[config.mk]
export PLATFORM = asap7
export DESIGN_NAME = rsa_decryptor
export DESIGN_NICKNAME = d
export VERILOG_FILES = /design/src/rtl/rsa_pkg.sv /design/src/rtl/rsa_modmul.sv /design/src/rtl/rsa_decryptor.sv
export SDC_FILE = /design/constraint.sdc
export NUM_CORES = 1
export LEC_CHECK = 0
export BUFFER_PORTS_ARGS = -buffer_cell BUFx3_ASAP7_75t_R
export CAP_MARGIN = 20
export CORE_MARGIN = 3
export CORE_UTILIZATION = 33
export CORNER = BC
export DETAILED_ROUTE_END_ITERATION = 16
export MAX_ROUTING_LAYER = M5
export PLACE_DENSITY = 0.59
export RECOVER_POWER = 25
export SLEW_MARGIN = 10
export SYNTH_ARGS = -nofsm -noshare
export SYNTH_HDL_FRONTEND = slang
export SYNTH_HIERARCHICAL = 1
export SYNTH_MINIMUM_KEEP_SIZE = 0
export SYNTH_SLANG_ARGS = --single-unit
[constraint.sdc]
# times in ps, capacitances in fF
create_clock -name clk -period 392 [get_ports clk]
set_input_delay 78.4 -clock clk [delete_from_list [all_inputs] [get_ports clk]]
set_output_delay 78.4 -clock clk [all_outputs]
set_load 1 [all_outputs]
[src/rtl/rsa_pkg.sv]
// Purpose: shared RSA toy-key constants and decryptor state encoding.
// Latency: n/a (constants only).
// Backpressure: n/a.
package rsa_pkg;

  localparam int MOD_WIDTH  = 12;
  localparam int EXP_WIDTH  = 12;
  localparam int DATA_WIDTH = 16;

  // Toy key: N = 61 * 53, e = 17, d = 2753 (e*d = 1 mod lcm(60,52)).
  localparam logic [MOD_WIDTH-1:0] MODULUS  = 12'd3233;
  localparam logic [EXP_WIDTH-1:0] PRIV_EXP = 12'd2753;
  localparam logic [4:0]           PUB_EXP  = 5'd17;

  typedef enum logic [2:0] {
    ST_IDLE,
    ST_CHECK,
    ST_SQR,
    ST_MUL,
    ST_FINISH
  } dec_state_t;

endpackage

[src/rtl/rsa_modmul.sv]
// Purpose: bit-serial interleaved modular multiply, result = a*b mod MODULUS (a,b < MODULUS).
// Latency: start sampled on edge L, done high in the cycle after edge L+12, result taken on edge L+13 (14 cycles).
// Backpressure: none; a start while running restarts the operation, caller must wait for done.
module rsa_modmul
  import rsa_pkg::*;
(
  input  logic                 clk,
  input  logic                 rst_n,
  input  logic                 start,
  input  logic [MOD_WIDTH-1:0] a,
  input  logic [MOD_WIDTH-1:0] b,
  output logic                 done,
  output logic [MOD_WIDTH-1:0] result
);

  // Two guard bits: 2r + b < 3N always fits before folding.
  localparam int RW = MOD_WIDTH + 2;
  localparam logic [RW-1:0] N1 = {2'b00, MODULUS};
  localparam logic [RW-1:0] N2 = {1'b0, MODULUS, 1'b0};

  logic [MOD_WIDTH-1:0] r;
  logic [RW-1:0]        r_sum;
  logic [RW-1:0]        r_next;
  logic [MOD_WIDTH-1:0] a_sh;
  logic [MOD_WIDTH-1:0] b_reg;
  logic [3:0]           cnt;
  logic                 run;
  logic                 wb;
  logic                 unused_hi;

  // One step: double, add b when the current multiplier bit is set, fold back below N.
  always_comb begin
    r_sum  = ({2'b00, r} << 1) + (a_sh[MOD_WIDTH-1] ? {2'b00, b_reg} : '0);
    r_next = r_sum;
    if (r_sum >= N2) begin
      r_next = r_sum - N2;
    end else if (r_sum >= N1) begin
      r_next = r_sum - N1;
    end
  end

  // After folding r_next < N, so its guard bits are always zero.
  assign unused_hi = ^r_next[RW-1:MOD_WIDTH];

  // Load, MOD_WIDTH iterations, then one writeback cycle flagged by wb.
  always_ff @(posedge clk or negedge rst_n) begin
    if (!rst_n) begin
      r     <= '0;
      a_sh  <= '0;
      b_reg <= '0;
      cnt   <= '0;
      run   <= 1'b0;
      wb    <= 1'b0;
    end else if (start) begin
      r     <= '0;
      a_sh  <= a;
      b_reg <= b;
      cnt   <= 4'(MOD_WIDTH);
      run   <= 1'b1;
      wb    <= 1'b0;
    end else if (run) begin
      r    <= r_next[MOD_WIDTH-1:0];
      a_sh <= a_sh << 1;
      cnt  <= cnt - 4'd1;
      if (cnt == 4'd1) begin
        run <= 1'b0;
        wb  <= 1'b1;
      end
    end else begin
      wb <= 1'b0;
    end
  end

  assign done   = wb;
  assign result = r;

endmodule

[src/rtl/rsa_decryptor.sv]
// Purpose: RSA decrypt m = c^d mod N by left-to-right square-and-multiply over rsa_modmul.
// Latency: 240 cycles accept-to-done for valid c, 2 cycles for out-of-range c; fixed, data independent.
// Backpressure: start is only sampled in IDLE; starts while a run is active are dropped.
module rsa_decryptor
  import rsa_pkg::*;
(
  input  logic                  clk,
  input  logic                  rst_n,
  input  logic                  start,
  input  logic [DATA_WIDTH-1:0] cipher_in,
  output logic                  busy,
  output logic                  done,
  output logic [DATA_WIDTH-1:0] plain_out,
  output logic                  range_err
);

  localparam logic [DATA_WIDTH-1:0] MOD_EXT = {{(DATA_WIDTH-MOD_WIDTH){1'b0}}, MODULUS};

  dec_state_t           state;
  dec_state_t           state_nxt;
  logic [DATA_WIDTH-1:0] c_reg;
  logic [MOD_WIDTH-1:0] acc;
  logic [MOD_WIDTH-1:0] mm_b;
  logic [MOD_WIDTH-1:0] mm_result;
  logic [3:0]           bit_idx;
  logic                 mm_start;
  logic                 mm_done;
  logic                 c_oor;
  logic                 exp_bit;

  assign c_oor   = (c_reg >= MOD_EXT);
  assign exp_bit = PRIV_EXP[bit_idx];
  assign mm_b    = (state == ST_MUL) ? c_reg[MOD_WIDTH-1:0] : acc;

  rsa_modmul u_modmul (
    .clk    (clk),
    .rst_n  (rst_n),
    .start  (mm_start),
    .a      (acc),
    .b      (mm_b),
    .done   (mm_done),
    .result (mm_result)
  );

  // State register.
  always_ff @(posedge clk or negedge rst_n) begin
    if (!rst_n) begin
      state <= ST_IDLE;
    end else begin
      state <= state_nxt;
    end
  end

  // Next state: SQR/MUL advance only when the multiplier reports done.
  always_comb begin
    state_nxt = state;
    case (state)
      ST_IDLE:   if (start) state_nxt = ST_CHECK;
      ST_CHECK:  state_nxt = c_oor ? ST_FINISH : ST_SQR;
      ST_SQR: begin
        if (mm_done) begin
          if (exp_bit)              state_nxt = ST_MUL;
          else if (bit_idx == 4'd0) state_nxt = ST_FINISH;
          else                      state_nxt = ST_SQR;
        end
      end
      ST_MUL: begin
        if (mm_done) state_nxt = (bit_idx == 4'd0) ? ST_FINISH : ST_SQR;
      end
      ST_FINISH: state_nxt = ST_IDLE;
      default:   state_nxt = ST_IDLE;
    endcase
  end

  // Datapath and registered outputs; mm_start fires on every entry into SQR/MUL.
  always_ff @(posedge clk or negedge rst_n) begin
    if (!rst_n) begin
      c_reg     <= '0;
      acc       <= '0;
      bit_idx   <= '0;
      mm_start  <= 1'b0;
      busy      <= 1'b0;
      done      <= 1'b0;
      plain_out <= '0;
      range_err <= 1'b0;
    end else begin
      done     <= 1'b0;
      mm_start <= ((state_nxt == ST_SQR) || (state_nxt == ST_MUL)) &&
                  ((state == ST_CHECK) || mm_done);
      case (state)
        ST_IDLE: begin
          busy <= start;
          if (start) begin
            c_reg     <= cipher_in;
            range_err <= 1'b0;
          end
        end
        ST_CHECK: begin
          if (c_oor) begin
            plain_out <= '0;
            range_err <= 1'b1;
          end else begin
            acc     <= {{(MOD_WIDTH-1){1'b0}}, 1'b1};
            bit_idx <= 4'(EXP_WIDTH - 1);
          end
        end
        ST_SQR: begin
          if (mm_done) begin
            acc <= mm_result;
            if (!exp_bit && (bit_idx != 4'd0)) bit_idx <= bit_idx - 4'd1;
          end
        end
        ST_MUL: begin
          if (mm_done) begin
            acc <= mm_result;
            if (bit_idx != 4'd0) bit_idx <= bit_idx - 4'd1;
          end
        end
        ST_FINISH: begin
          done <= 1'b1;
          if (!range_err) plain_out <= {{(DATA_WIDTH-MOD_WIDTH){1'b0}}, acc};
        end
        default: ;
      endcase
    end
  end

endmodule
# Word level (Yosys, flattened, before mapping)

Memory sizes are Yosys's and may differ from the RTL's.
Cells that the tools add are included.

Bits in read-only memories: 16
Register bits after elaboration: 97
Memory bits (writable): 0
Latch bits: 0
Input port bits: 19
Word-level logic and storage cells: 101
Memories: 1
Output and inout port bits: 19

Memory list:

| memory          | depth | width | read ports | clocked after memory_dff | wr ports | line                | text |
|---|---|---|---|---|---|---|---|
| (no name shown) | 16    | 1     | 1          | 0                        | 0        | rsa_decryptor.sv:32 | `assign exp_bit = PRIV_EXP[bit_idx];` |

Bitwise operators: 0
Multiply operators: 0
Muxes and demuxes: 40
Equality and inequality tests: 17
$add $sub $neg: 5
Divide/modulo/power cells: 0
Reductions and logical operators: 19
Shifts and indexed selects: 0
$lt $le $gt $ge: 4

Operators by type and width:

| cell                     | count |
|---|---|
| $mux W12                 | 10 |
| $mux W16                 | 2 |
| $pmux W16 S2             | 1 |
| $mux W4                  | 7 |
| $pmux W12 S2             | 1 |
| $sub A12 B12 Y12 const B | 2 |
| $mux W3                  | 6 |
| $ge A16 B12 Y1 const B   | 1 |
| $add A13 B12 Y14         | 1 |
| $ge A14 B12 Y1 const B   | 1 |
| $ge A14 B13 Y1 const B   | 1 |
| $eq A3 B2 Y1 const B     | 4 |
| $pmux W3 S4              | 1 |
| $pmux W4 S3              | 1 |
| $mux W1                  | 10 |
| $ne A2 B2 Y1 const B     | 5 |
| $reduce_and A3 Y1        | 3 |
| $ne A2 B1 Y1 const B     | 4 |
| $reduce_bool A2 Y1       | 4 |
| $sub A4 B1 Y4 const B    | 2 |
| $reduce_and A6 Y1        | 1 |
| $lt A4 B5 Y1 const B     | 1 |
| $eq A4 B1 Y1 const B     | 1 |
| $logic_not A4 Y1         | 1 |
| other kinds (12)         | 14 |

# Logic depth before layout (Yosys ltp)

Gate-level depths: netlist of the first run.

Depth in word-level cells: 8
Mapped depth: 17
Depth with buffers taken out: 12

# Cells and area by module

Netlist of the first run, hierarchy kept.

Modules (own cells, without submodules):

| module        | times used | cells an instance | area each (sq um) | sequential area each (sq um) |
|---|---|---|---|---|
| rsa_modmul    | 1          | 417               | 55.083            | 15.921 |
| rsa_decryptor | 1          | 249               | 37.369            | 19.333 |

# Least setup slack after synthesis of the first run

Ideal clock, no wire load.

Path type: reg-to-reg
From: reg u_modmul.a_sh[11]
To: reg u_modmul.r[2] (netlist: u_modmul/result[2])
Arrival: 409.6 ps
Clock period less this slack: 424.4 ps
Buffers on the path: 5
Required time: 377.3 ps
Stages on the path, launching flop included: 18
Path slack: -32.4 ps
Setup time: 14.7 ps
Path through: DFFASRHQNx1 -> BUFx6f -> BUFx12f -> BUFx2 -> NOR2x1 -> FAx1 -> AO21x1 -> AO221x2 -> AO32x2 -> NAND2x1 -> AND5x2 -> OA211x2 -> BUFx6f -> OA31x2 -> OA211x2 -> BUFx6f -> AND3x1 -> AO211x2

Cells in the longest elaborated chain, start to end: 7
Elaborated cells on any way between the ends: 10
Those cells by class: add/sub: 3; order compare: 2; mux: 5

Ends and longest elaborated chain:

| item                                               | line                               | text |
|---|---|---|
| from (decl)                                        | rsa_modmul.sv:24                   | `logic [MOD_WIDTH-1:0] a_sh;` |
| from (signal assigned)                             | rsa_modmul.sv:63                   | `a_sh <= a_sh << 1;` |
| $mux W12 (*)                                       | rsa_modmul.sv:33                   | `r_sum = ({2'b00, r} << 1) + (a_sh[MOD_WIDTH-1] ? {2'b00, b_reg} : '0);` |
| $add A13 B12 Y14 (*)                               | rsa_modmul.sv:33                   |  |
| $sub A12 B12 Y12 or $ge A14 B12 Y1 (tied branches) | rsa_modmul.sv:38, rsa_modmul.sv:37 |  |
| $mux W12                                           | rsa_modmul.sv:37                   | `end else if (r_sum >= N1) begin` |
| $mux W12 (*)                                       | rsa_modmul.sv:35                   | `if (r_sum >= N2) begin` |
| $mux W12 (*)                                       | rsa_modmul.sv:61                   | `end else if (run) begin` |
| $mux W12 (*)                                       | rsa_modmul.sv:54                   | `end else if (start) begin` |
| to (signal assigned)                               | rsa_modmul.sv:62                   | `r <= r_next[MOD_WIDTH-1:0];` |
| to (decl)                                          | rsa_modmul.sv:21                   | `logic [MOD_WIDTH-1:0] r;` |

Every way passes the cells marked *; elsewhere a longest branch is shown, timed or not. The select of a mux whose other input is x is not followed.
A chain may end at the register's enable or synchronous reset.

# Worst setup path after layout of the first run

From: reg u_modmul.a_sh[11]
To: reg u_modmul.r[1] (netlist: u_modmul/result[1])

Same word-level chain as after synthesis.

==> results of run 1 <==
-- stage by stage --
stage	area, um2	setup slack (ps)	util, %	hold WS (ps)	total power [mW]
finish	103	8.51	37.5	37.0	2.25
global route	103	0.472	37.5	32.6	2.34
CTS	103	0.624	37.3	34.5	2.24
detailed placement	100	3.63	36.4	38.6	2.03
global placement	99.8	7.84	36.3	38.6	2.02
floorplan	96.9	-19.7	-	37.1	1.94
-- cell usage after synthesis, drive strengths merged --
cell type / n / area share [%]
AND2: 23 / 2.2
DFFASRHQN: 93 / 38
AND5: 3 / 0.76
OAI22: 12 / 1.9
TIEHI: 2 / 0.095
OA31: 3 / 0.71
OA211: 22 / 2.8
NAND3: 4 / 0.69
TIELO: 1 / 0.047
XOR2: 5 / 0.88
OA21: 50 / 5.5
OR5: 4 / 0.50
AO211: 4 / 1.0
AND4: 9 / 1.0
AO221: 12 / 1.9
OA33: 2 / 0.32
AOI21: 8 / 1.0
OR3: 17 / 1.7
AO22: 1 / 0.14
OAI21: 9 / 1.1
AO32: 19 / 2.4
AOI221: 1 / 0.22
OR2: 22 / 2.2
MAJ: 3 / 0.43
OR4: 13 / 1.4
BUF: 43 / 4.4
INV: 77 / 3.8
XNOR2: 22 / 3.9
NOR2: 43 / 4.1
NAND2: 44 / 4.3
AOI211: 2 / 0.38
NOR3: 6 / 1.3
AO21: 56 / 5.3
AND3: 25 / 2.4
FA: 1 / 0.22
OA22: 5 / 0.79
-- critical path: cells and delay by family (launching register included) --
kind	cells	cell delay [ps]
compound gates	6	165
simple gates	5	109
flops	1	48
fa+ha+maj	1	28
buf+inv	1	20
-- layer usage --
layer	share of wire, %	up-vias
M3	46	286
M6	0	0
M4	10	26
M5	1.2	0
M2	42	3634
M1	-	2432
M7	0	-
-- cell families after synthesis --
kind of cell               after synthesis  share of synthesized area [%]
AOI/OAI and AO/OA                      206                           25.6
xor gates and xnor gates                27                           4.76
other                                    3                          0.142
and+or+nand+nor                        213                           22.6
adders and majority gates                4                          0.647
DFF                                     93                           38.1
buffers and inverters                  120                           8.17
-- worst paths after layout --
| check | startpoint | slack, ps | to |
|---|---|---|---|
| max in group asynchronous | rst_n | 268 | acc[5]$_DFFE_PN0P_ |
| worst min register to register | acc[6]$_DFFE_PN0P_ | 37 | plain_out[6]$_DFFE_PN0P_ |
| worst max-delay path | u_modmul/a_sh[11]$_DFFE_PN0P_ | 9 | u_modmul/result[1]$_DFFE_PN0P_ |
| worst min-delay path | cipher_in[12] | 37 | c_reg[12]$_DFFE_PN0P_ |
| min in group asynchronous | rst_n | 48 | u_modmul/b_reg[11]$_DFFE_PN0P_ |
| worst max register to register | u_modmul/a_sh[11]$_DFFE_PN0P_ | 9 | u_modmul/result[1]$_DFFE_PN0P_ |
-- final cells by class --
cell class | instances | share of cell area (%)
multi-input combinational | 450 | 48.2
tap | 122 | 3.45
clock inverter | 6 | 1.22
clock buffer | 10 | 1.06
inverter | 77 | 3.41
timing repair buffer | 47 | 4.30
sequential | 93 | 34.2
tie | 97 | 4.12
-- power groups by stage --
stage / logic [mW] / registers, mW / clock network (mW)
floorplan: 1.32 / 0.622 / 0
CTS: 1.34 / 0.681 / 0.226
detailed placement: 1.34 / 0.690 / 0
global route: 1.41 / 0.687 / 0.235
global placement: 1.33 / 0.690 / 0
finish: 1.36 / 0.675 / 0.221
-- repair_timing --
| action | 4_1_cts | 5_1_grt |
|---|---|---|
| endpoints found under the setup margin | 0 | 10 |
| setup buffers | 0 | 5 |
| resized for setup | 0 | 1 |
| hold buffers | 0 | 0 |
==> results.md, run 1 <==
* Synthesized area per cell at 0.139 um2
* Final hold violations at 0
* Multi-input gate area at 49.7 um2
* Std-Cell Rows at 61
* Layout cell share with drive strength beyond 1 at 31.3%
* Worst vdd ir at 8.53 mV
* Max-slew violations at 0
* RePlAce Congestion at 0.603
* DR WL M4 at 201 um
* Number of port buffers at 33
* Worst slew pin tran at 176 ps
* RSZ-0062 raised after global routing: no
* Clock Sinks at 93
* CTS Buf Count at 9
* Logic pwr share at 60.2%
* Final critical-path required period at 383 ps
* Via density at 7.07
* Worst-path maximum fanout at 6
* Post-placement cell count at 881
* Wire length on M3 at 896 um
* Clock skew at 4.11 ps
* GR Layer Usage M4 at 2.10%
* First-pass DRT Iterations at 4
* Core area at 275 um2
* Htree depth at 3
* Fill cell count at 1356
* Die area at 517 um2
* Initial core utilization at 33.6%
* Max cap viols at 0
* Detailed Place HPWL at 1470 um
* Yosys reg bits at 93
* Number of flip-flops in the largest register at 16
* Routed Antenna Nets at 0
* DRT M2 WL at 812 um
* CTS tree: built
* TNS Setup at 0 ps
* Mapped Area at 92.5 um2
* Crit-path max cell delay at 48 ps
* Gr busiest metal: M2
* Pwr per Cell Area at 21900 nW/um2
* Final setup vio count at 0
* Die Wd at 22.7 um
* CTS max path bufs at 2
* Max stage delay cell, worst path: DFFASRHQNx1
* Die Ht at 22.7 um
* Leak at 53.6 nW
* CP Capture Type: register
* Post-synth cell types at 56
* Clock root cell: BUFx4
* Sw frac at 43.8%
* Required time of the critical path at 431 ps
* Yosys warning count at 33
* Worst-Skew Late Latency at 51 ps
* Hold path cells at 2
* Power share of the sequential group at 29.9%
* Crit Path Class: reg2reg
* DRT iter0 DRCs at 276
* Slew headroom at 44.9%
* Largest net degree at the start of global routing at 44
* Grt total ovfl at 0
* Tcrit/Tclk final at 97.8%
* FF-to-FF path depth at 13
* Area grow syn2layout at 11.4%
* DRC Markers at 0
* Status: complete, no violations
* IO Pins at 38
* Crit-path cells: BUFx3, NOR3x2, FAx1, AO21x1, AO221x2, AO32x2, OR3x1, AND5x2, OA211x2, OR3x4, NAND2x1, AO21x1, AO221x2
* Post-synthesis sequential area ratio at 38.1%
* Hold WC Path Type: in2reg
* Most frequent cells in the layout: DFFASRHQNx1 (93), TIEHIx1 (93), INVx1 (71)
* Clk slew on worst S/H paths at 23 ps
* Fmax at 2610 MHz
* Synthesized instance count at 666
* Vias in the first global route at 5574
* WL final at 1930 um
* Clk network pwr share at 9.8%
* Global-route wire length before repair at 3020 um
* Sw Pwr at 987 uW
* Per-cell routed wire length at 2.14 um
* M2 GRT Util at 10.7%
* Startpoint Class: register
* Storage cell area at 35.3 um2
* WP data arrival at 422 ps
* Non-Filler Instances at 902
* Final nets at 795
* Total GRT Usage at 5.83%
* Cell Int Power at 1.27 mW
* Via count at 6378
* M3 Use GR at 8.35%
* N_diodes at 0
No activity file was read; power rests on OpenSTA's default activity.
==> inputs of run 2 (changes only) <==
GPL_TIMING_DRIVEN = 0   (was not set)
==> run 2 against run 1 <==
- wire length is 6.6% higher
- hold slack worse by 14 ps
- final area rose by 4.2%
- via count is 4.0% higher
- setup slack worse by 2.7 ps
- cell count increased by 4.8%
- sequential power down 7.0%
- total power rose by 5.2%
- global-route usage increased by 0.39 points
- combinational power rose by 12%
- critical endpoint is now u_modmul/result[2]$_DFFE_PN0P_
==> results.md, run 2 (synthesis gave the netlist of run 1 again) <==
* Fmax at 2590 MHz (-0.70%)
* Vias in the first global route at 5964 (+7.0%)
* Std-Cell Rows at 61 (unchanged)
* Die area at 517 um2 (unchanged)
* Max-slew violations at 0 (unchanged)
* RSZ-0062 raised after global routing: yes
* Final nets at 838 (+5.4%)
* RePlAce Congestion at 0.605 (+0.28%)
* Final critical-path required period at 386 ps (+2.70 ps)
* Required time of the critical path at 430 ps (about the same)
* Grt total ovfl at 0 (unchanged)
* IO Pins at 38 (unchanged)
* Fill cell count at 1392 (+2.7%)
* Post-placement cell count at 917 (+4.1%)
* Per-cell routed wire length at 2.18 um (+1.7%)
* Clk slew on worst S/H paths at 25 ps (about the same)
* Leak at 58.0 nW (+8.2%)
* Slew headroom at 42.9% (-2.0 points)
* Largest net degree at the start of global routing at 47 (+6.8%)
* Crit-path max cell delay at 49 ps (about the same)
* Detailed Place HPWL at 1580 um (+8.1%)
* Max cap viols at 0 (unchanged)
* Worst slew pin tran at 183 ps (+6.28 ps)
* CTS Buf Count at 9 (unchanged)
* Clock Sinks at 93 (unchanged)
* Status: complete, no violations
* Clock root cell: BUFx4
* Max stage delay cell, worst path: DFFASRHQNx1
* Die Ht at 22.7 um (unchanged)
* Htree depth at 3 (unchanged)
* Global-route wire length before repair at 3190 um (+5.7%)
* WP data arrival at 424 ps (about the same)
* CTS tree: built
* Number of flip-flops in the largest register at 16 (unchanged)
* Number of port buffers at 33 (unchanged)
* First-pass DRT Iterations at 4 (unchanged)
* Crit Path Class: reg2reg
* Pwr per Cell Area at 22100 nW/um2 (+0.92%)
* Most frequent cells in the layout: DFFASRHQNx1 (93), TIEHIx1 (93), INVx1 (71)
* Crit-path cells: BUFx6f, BUFx12f, NOR2x2, FAx1, AO21x1, AO221x2, AO32x2, BUFx3, NAND3x1, AO21x2, AND2x4, OA31x2, OA211x2, AND3x1, AO211x2
* Hold WC Path Type: in2async
* Layout cell share with drive strength beyond 1 at 35.2% (+4.0 points)
* Via density at 7.02 (-0.70%)
* Area grow syn2layout at 16.2%
* Clock skew at 5.68 ps (+1.57 ps)
* Core area at 275 um2 (unchanged)
* TNS Setup at 0 ps (unchanged)
* Tcrit/Tclk final at 98.5% (+0.69 points)
* Cts hold-fix bufs at 0 (unchanged)
* Initial core utilization at 33.6% (unchanged)
* Total GRT Usage at 6.22% (+0.39 points)
* Non-Filler Instances at 945 (+4.8%)
* Startpoint Class: register
* Worst-path maximum fanout at 6 (unchanged)
* Worst vdd ir at 7.40 mV (-13%)
* WL final at 2060 um (+6.6%)
* Final setup vio count at 0 (unchanged)
* Worst-Skew Late Latency at 52 ps (about the same)
* CP Capture Type: register
* Via count at 6635 (+4.0%)
* Final hold violations at 0 (unchanged)
* Die Wd at 22.7 um (unchanged)
* DRT iter0 DRCs at 195 (-29%)
* CTS max path bufs at 2 (unchanged)
* Routed Antenna Nets at 0 (unchanged)
* DRC Markers at 0 (unchanged)
* N_diodes at 0 (unchanged)
==> run 2: power breakdown <==
group          internal (mW)  switching [mW]
clock                 0.0724           0.149
combinational          0.770           0.750
sequential             0.496           0.133
==> run 2: layout make-up <==
class	instances	area, um2	area share (%)
Sequential cell	93	35.3	32.8
Multi-Input combinational cell	450	50.0	46.5
Tap cell	122	3.56	3.31
Clock buffer	9	0.919	0.855
Clock inverter	7	1.57	1.47
Timing Repair Buffer	50	4.71	4.38
Buffer	40	3.67	3.42
Tie cell	97	4.24	3.95
Inverter	77	3.51	3.27
==> run 2: repair_timing <==
item	4_1_cts	5_1_grt
pin swaps	11	5
setup buffers	12	2
resized for setup	7	2
cloned	0	1
endpoints found under the setup margin	12	7
hold endpoints to repair	0	0
==> run 2: final timing paths <==
path | cells past startpoint | slack, ps | start | endpoint
setup / recovery | 15 | 6 | u_modmul/a_sh[11]$_DFFE_PN0P_ | u_modmul/result[2]$_DFFE_PN0P_
hold / removal | 1 | 23 | rst_n | u_modmul/result[9]$_DFFE_PN0P_
setup reg to reg | 15 | 6 | u_modmul/a_sh[11]$_DFFE_PN0P_ | u_modmul/result[2]$_DFFE_PN0P_
hold reg to reg | 1 | 35 | acc[6]$_DFFE_PN0P_ | plain_out[6]$_DFFE_PN0P_
max in group asynchronous | 3 | 227 | rst_n | u_modmul/b_reg[3]$_DFFE_PN0P_
min in group clk | 1 | 35 | acc[6]$_DFFE_PN0P_ | plain_out[6]$_DFFE_PN0P_
==> run 2: through the flow <==
stage | area (um2) | power (mW) | utilization (%) | hold slack [ps] | worst slack (ps)
final | 107 | 2.37 | 39.1 | 23.3 | 5.80
after global routing | 107 | 2.46 | 39.1 | 22.8 | -2.29
after CTS | 107 | 2.36 | 39.1 | 19.1 | 2.09
after detailed placement | 104 | 2.12 | 37.8 | 38.7 | -52.1
after global placement | 103 | 2.12 | 37.6 | 38.3 | -52.1
after floorplan | 96.9 | 1.94 | - | 37.1 | -19.7
==> run 2: layer usage <==
metal | global-route usage [%] | part of all wire [%] | wire [um] | vias up
M1 | - | - | - | 2520
M6 | - | 0 | 0 | 0
M2 | 10.7 | 41 | 835 | 3835
M7 | - | 0 | 0 | -
M5 | 0.635 | 1.1 | 22 | 0
M4 | 2.03 | 8.9 | 183 | 27
M3 | 9.74 | 49 | 1020 | 253
==> run 2: critical path: cells and delay by family, from the launching register on <==
family                     cells  cell delay (ps)
AOI/OAI and AO/OA              7              179
and+or+nand+nor                4               59
adders and majority gates      1               29
buffers and inverters          3               50
DFF                            1               49
==> inputs of run 3 (changes only) <==
PLACE_DENSITY = 0.58   (was 0.59)
clock period = 380 ps   (was 392 ps; I/O delays follow)
==> run 3 against run 2 <==
- final area unchanged
- sequential cell count did not move
- critical path type unchanged
- critical endpoint is now u_modmul/result[5]$_DFFE_PN0P_
- clock-buffer cell count is 1 higher
- total power is 3.8% higher
- utilization unchanged
- the run now ends with setup timing unresolved
==> results.md, run 3 (synthesis gave the netlist of run 1 again) <==
* Status: finished with violations
* Failing checks: setup timing
* WL final at 2020 um (-1.8%)
* Power share of the sequential group at 26.3% (-0.2 points)
* Fill cell count at 1378 (-1.0%)
* Min-Delay Startpoint: cipher_in[11]
* Die area at 517 um2 (unchanged)
* Slew headroom at 40.5% (-2.4 points)
* Global-route wire length before repair at 3170 um (-0.85%)
* Worst-Skew Late Latency at 52 ps (about the same)
* Grt total ovfl at 0 (unchanged)
* Max-slew violations at 0 (unchanged)
* WP data arrival at 430 ps (+7 ps)
* FF-to-FF Start: u_modmul/a_sh[11]$_DFFE_PN0P_
* Clock Sinks at 93 (unchanged)
* CTS Buf Count at 9 (unchanged)
* Final critical-path required period at 393 ps (+6.43 ps)
* Hold WC Path Type: in2reg
* Sw Pwr at 1.06 mW (+2.6%)
* Total power at 2.46 mW (+3.8%)
* Worst Slack Setup Final at -12.6 ps (-18.4 ps)
* Logic pwr share at 64.3% (+0.2 points)
* Most frequent cells in the layout: DFFASRHQNx1 (93), TIEHIx1 (93), INVx1 (71)
* Clk network pwr share at 9.4% (about the same)
* Post-DP Area at 104 um2 (-0.25%)
* Die Ht at 22.7 um (unchanged)
* IO Pins at 38 (unchanged)
* Pwr per Cell Area at 22900 nW/um2 (+3.8%)
* Number of flip-flops in the largest register at 16 (unchanged)
* Area grow syn2layout at 16.2% (unchanged)
* Layout cell share with drive strength beyond 1 at 35.4% (+0.20 points)
* Worst slew pin tran at 190 ps (+7.73 ps)
* Design Area, Final at 107 um2 (unchanged)
* Htree depth at 3 (unchanged)
* RSZ-0062 raised after global routing: yes
* Crit Path Class: reg2reg
* Detailed Place HPWL at 1560 um (-1.3%)
* Via count at 6496 (-2.1%)
* Clock skew at 5.28 ps (-0.395 ps)
* CP Launch Point: u_modmul/a_sh[11]$_DFFE_PN0P_
* Routed Antenna Nets at 0 (unchanged)
* Fmax at 2550 MHz (-1.6%)
* TNS Setup at -71.9 ps (-71.9 ps)
* Die Wd at 22.7 um (unchanged)
* Tcrit/Tclk final at 103% (+4.8 points)
* Total GRT Usage at 6.19% (-0.031 points)
* Final hold violations at 0 (unchanged)
* Sw frac at 43.0% (-0.50 points)
* Worst vdd ir at 9.02 mV (+22%)
* Initial core utilization at 33.6% (unchanged)
* Final nets at 839 (+0.12%)
* Per-cell routed wire length at 2.14 um (-1.9%)
* Vias in the first global route at 5844 (-2.0%)
* First-pass DRT Iterations at 3 (-1)
* Post-placement cell count at 916 (-0.11%)
* Largest net degree at the start of global routing at 54 (+15%)
* CP Capture Type: register
* Via density at 6.87 (-2.2%)
* Number of port buffers at 33 (unchanged)
* Required time of the critical path at 418 ps (-12 ps)
* Leak at 58.2 nW (+0.45%)
* Clk slew on worst S/H paths at 26 ps (about the same)
* Clock root cell: BUFx4
* RePlAce Congestion at 0.590 (-2.4%)
* Final setup vio count at 12 (+12)
* Max cap viols at 0 (unchanged)
* Core area at 275 um2 (unchanged)
* DRC Markers at 0 (unchanged)
* CTS tree: built
* Cell Int Power at 1.40 mW (+4.7%)
* Worst-path maximum fanout at 11 (+5)
* Non-Filler Instances at 946 (+0.11%)
* Startpoint Class: register
* DRT iter0 DRCs at 227 (+16%)
* N_diodes at 0 (unchanged)
* Std-Cell Rows at 61 (unchanged)
* CTS max path bufs at 2 (unchanged)
-- run 3: cell type report --
cell class / count / area [um2] / share of cell area, %
Timing Repair Buffer: 51 / 4.61 / 4.29
Inverter: 77 / 3.51 / 3.27
Tap cell: 122 / 3.56 / 3.31
Clock inverter: 6 / 1.27 / 1.18
Tie cell: 97 / 4.24 / 3.95
Multi-Input combinational cell: 450 / 50.2 / 46.7
Sequential cell: 93 / 35.3 / 32.8
Clock buffer: 10 / 1.09 / 1.02
Buffer: 40 / 3.67 / 3.42
-- run 3: power by group through the flow --
stage                     registers [mW]  clock network (mW)  logic [mW]
after global routing               0.658               0.248        1.65
final                              0.647               0.231        1.58
after CTS                          0.648               0.236        1.57
after detailed placement           0.661                   0        1.52
after global placement             0.660                   0        1.52
after floorplan                    0.642                   0        1.37
-- run 3: metal layers --
metal / up-vias / GRT usage, % / routed length (um)
M1: 2521 / - / -
M5: 0 / 0.728 / 21
M4: 24 / 2.03 / 172
M7: - / - / 0
M6: 0 / - / 0
M3: 229 / 9.27 / 982
M2: 3722 / 11.1 / 846
-- run 3: worst paths after layout --
kind	end	cells past startpoint	slack [ps]
max	u_modmul/result[5]$_DFFE_PN0P_	15	-13
min	c_reg[11]$_DFFE_PN0P_	2	33
max reg2reg	u_modmul/result[5]$_DFFE_PN0P_	15	-13
min reg2reg	plain_out[6]$_DFFE_PN0P_	1	36
max in group asynchronous	bit_idx[3]$_DFFE_PN0P_	2	201
min in group asynchronous	u_modmul/result[11]$_DFFE_PN0P_	1	46
-- run 3: through the flow --
| stage | setup WS [ps] | hold slack (ps) | util (%) |
|---|---|---|---|
| after detailed placement | -62.1 | 38.4 | 37.7 |
| final | -12.6 | 33.4 | 39.1 |
| after CTS | -10.2 | 31.2 | 39.1 |
| after global placement | -62.9 | 38.4 | 37.6 |
| after global routing | -21.8 | 28.6 | 39.1 |
| after floorplan | -31.7 | 37.1 | - |
-- run 3: timing repair --
item	CTS	global route
setup buffers	16	1
pin swaps	16	0
endpoints found under the setup margin	12	12
hold endpoints to repair	0	0
hold buffers	0	0
resized for setup	9	2
-- run 3: worst max-delay path: stages (launching register included) --
cell	delay [ps]
DFFASRHQNx1	51
BUFx6f	19
BUFx12f	15
NOR2x2	9
FAx1	28
AO21x1	22
AO221x2	26
AO32x2	32
OR3x1	24
AND5x2	17
OA211x2	30
OA31x2	24
BUFx3	17
AO21x1	17
XOR2x2	23
AO221x1	17
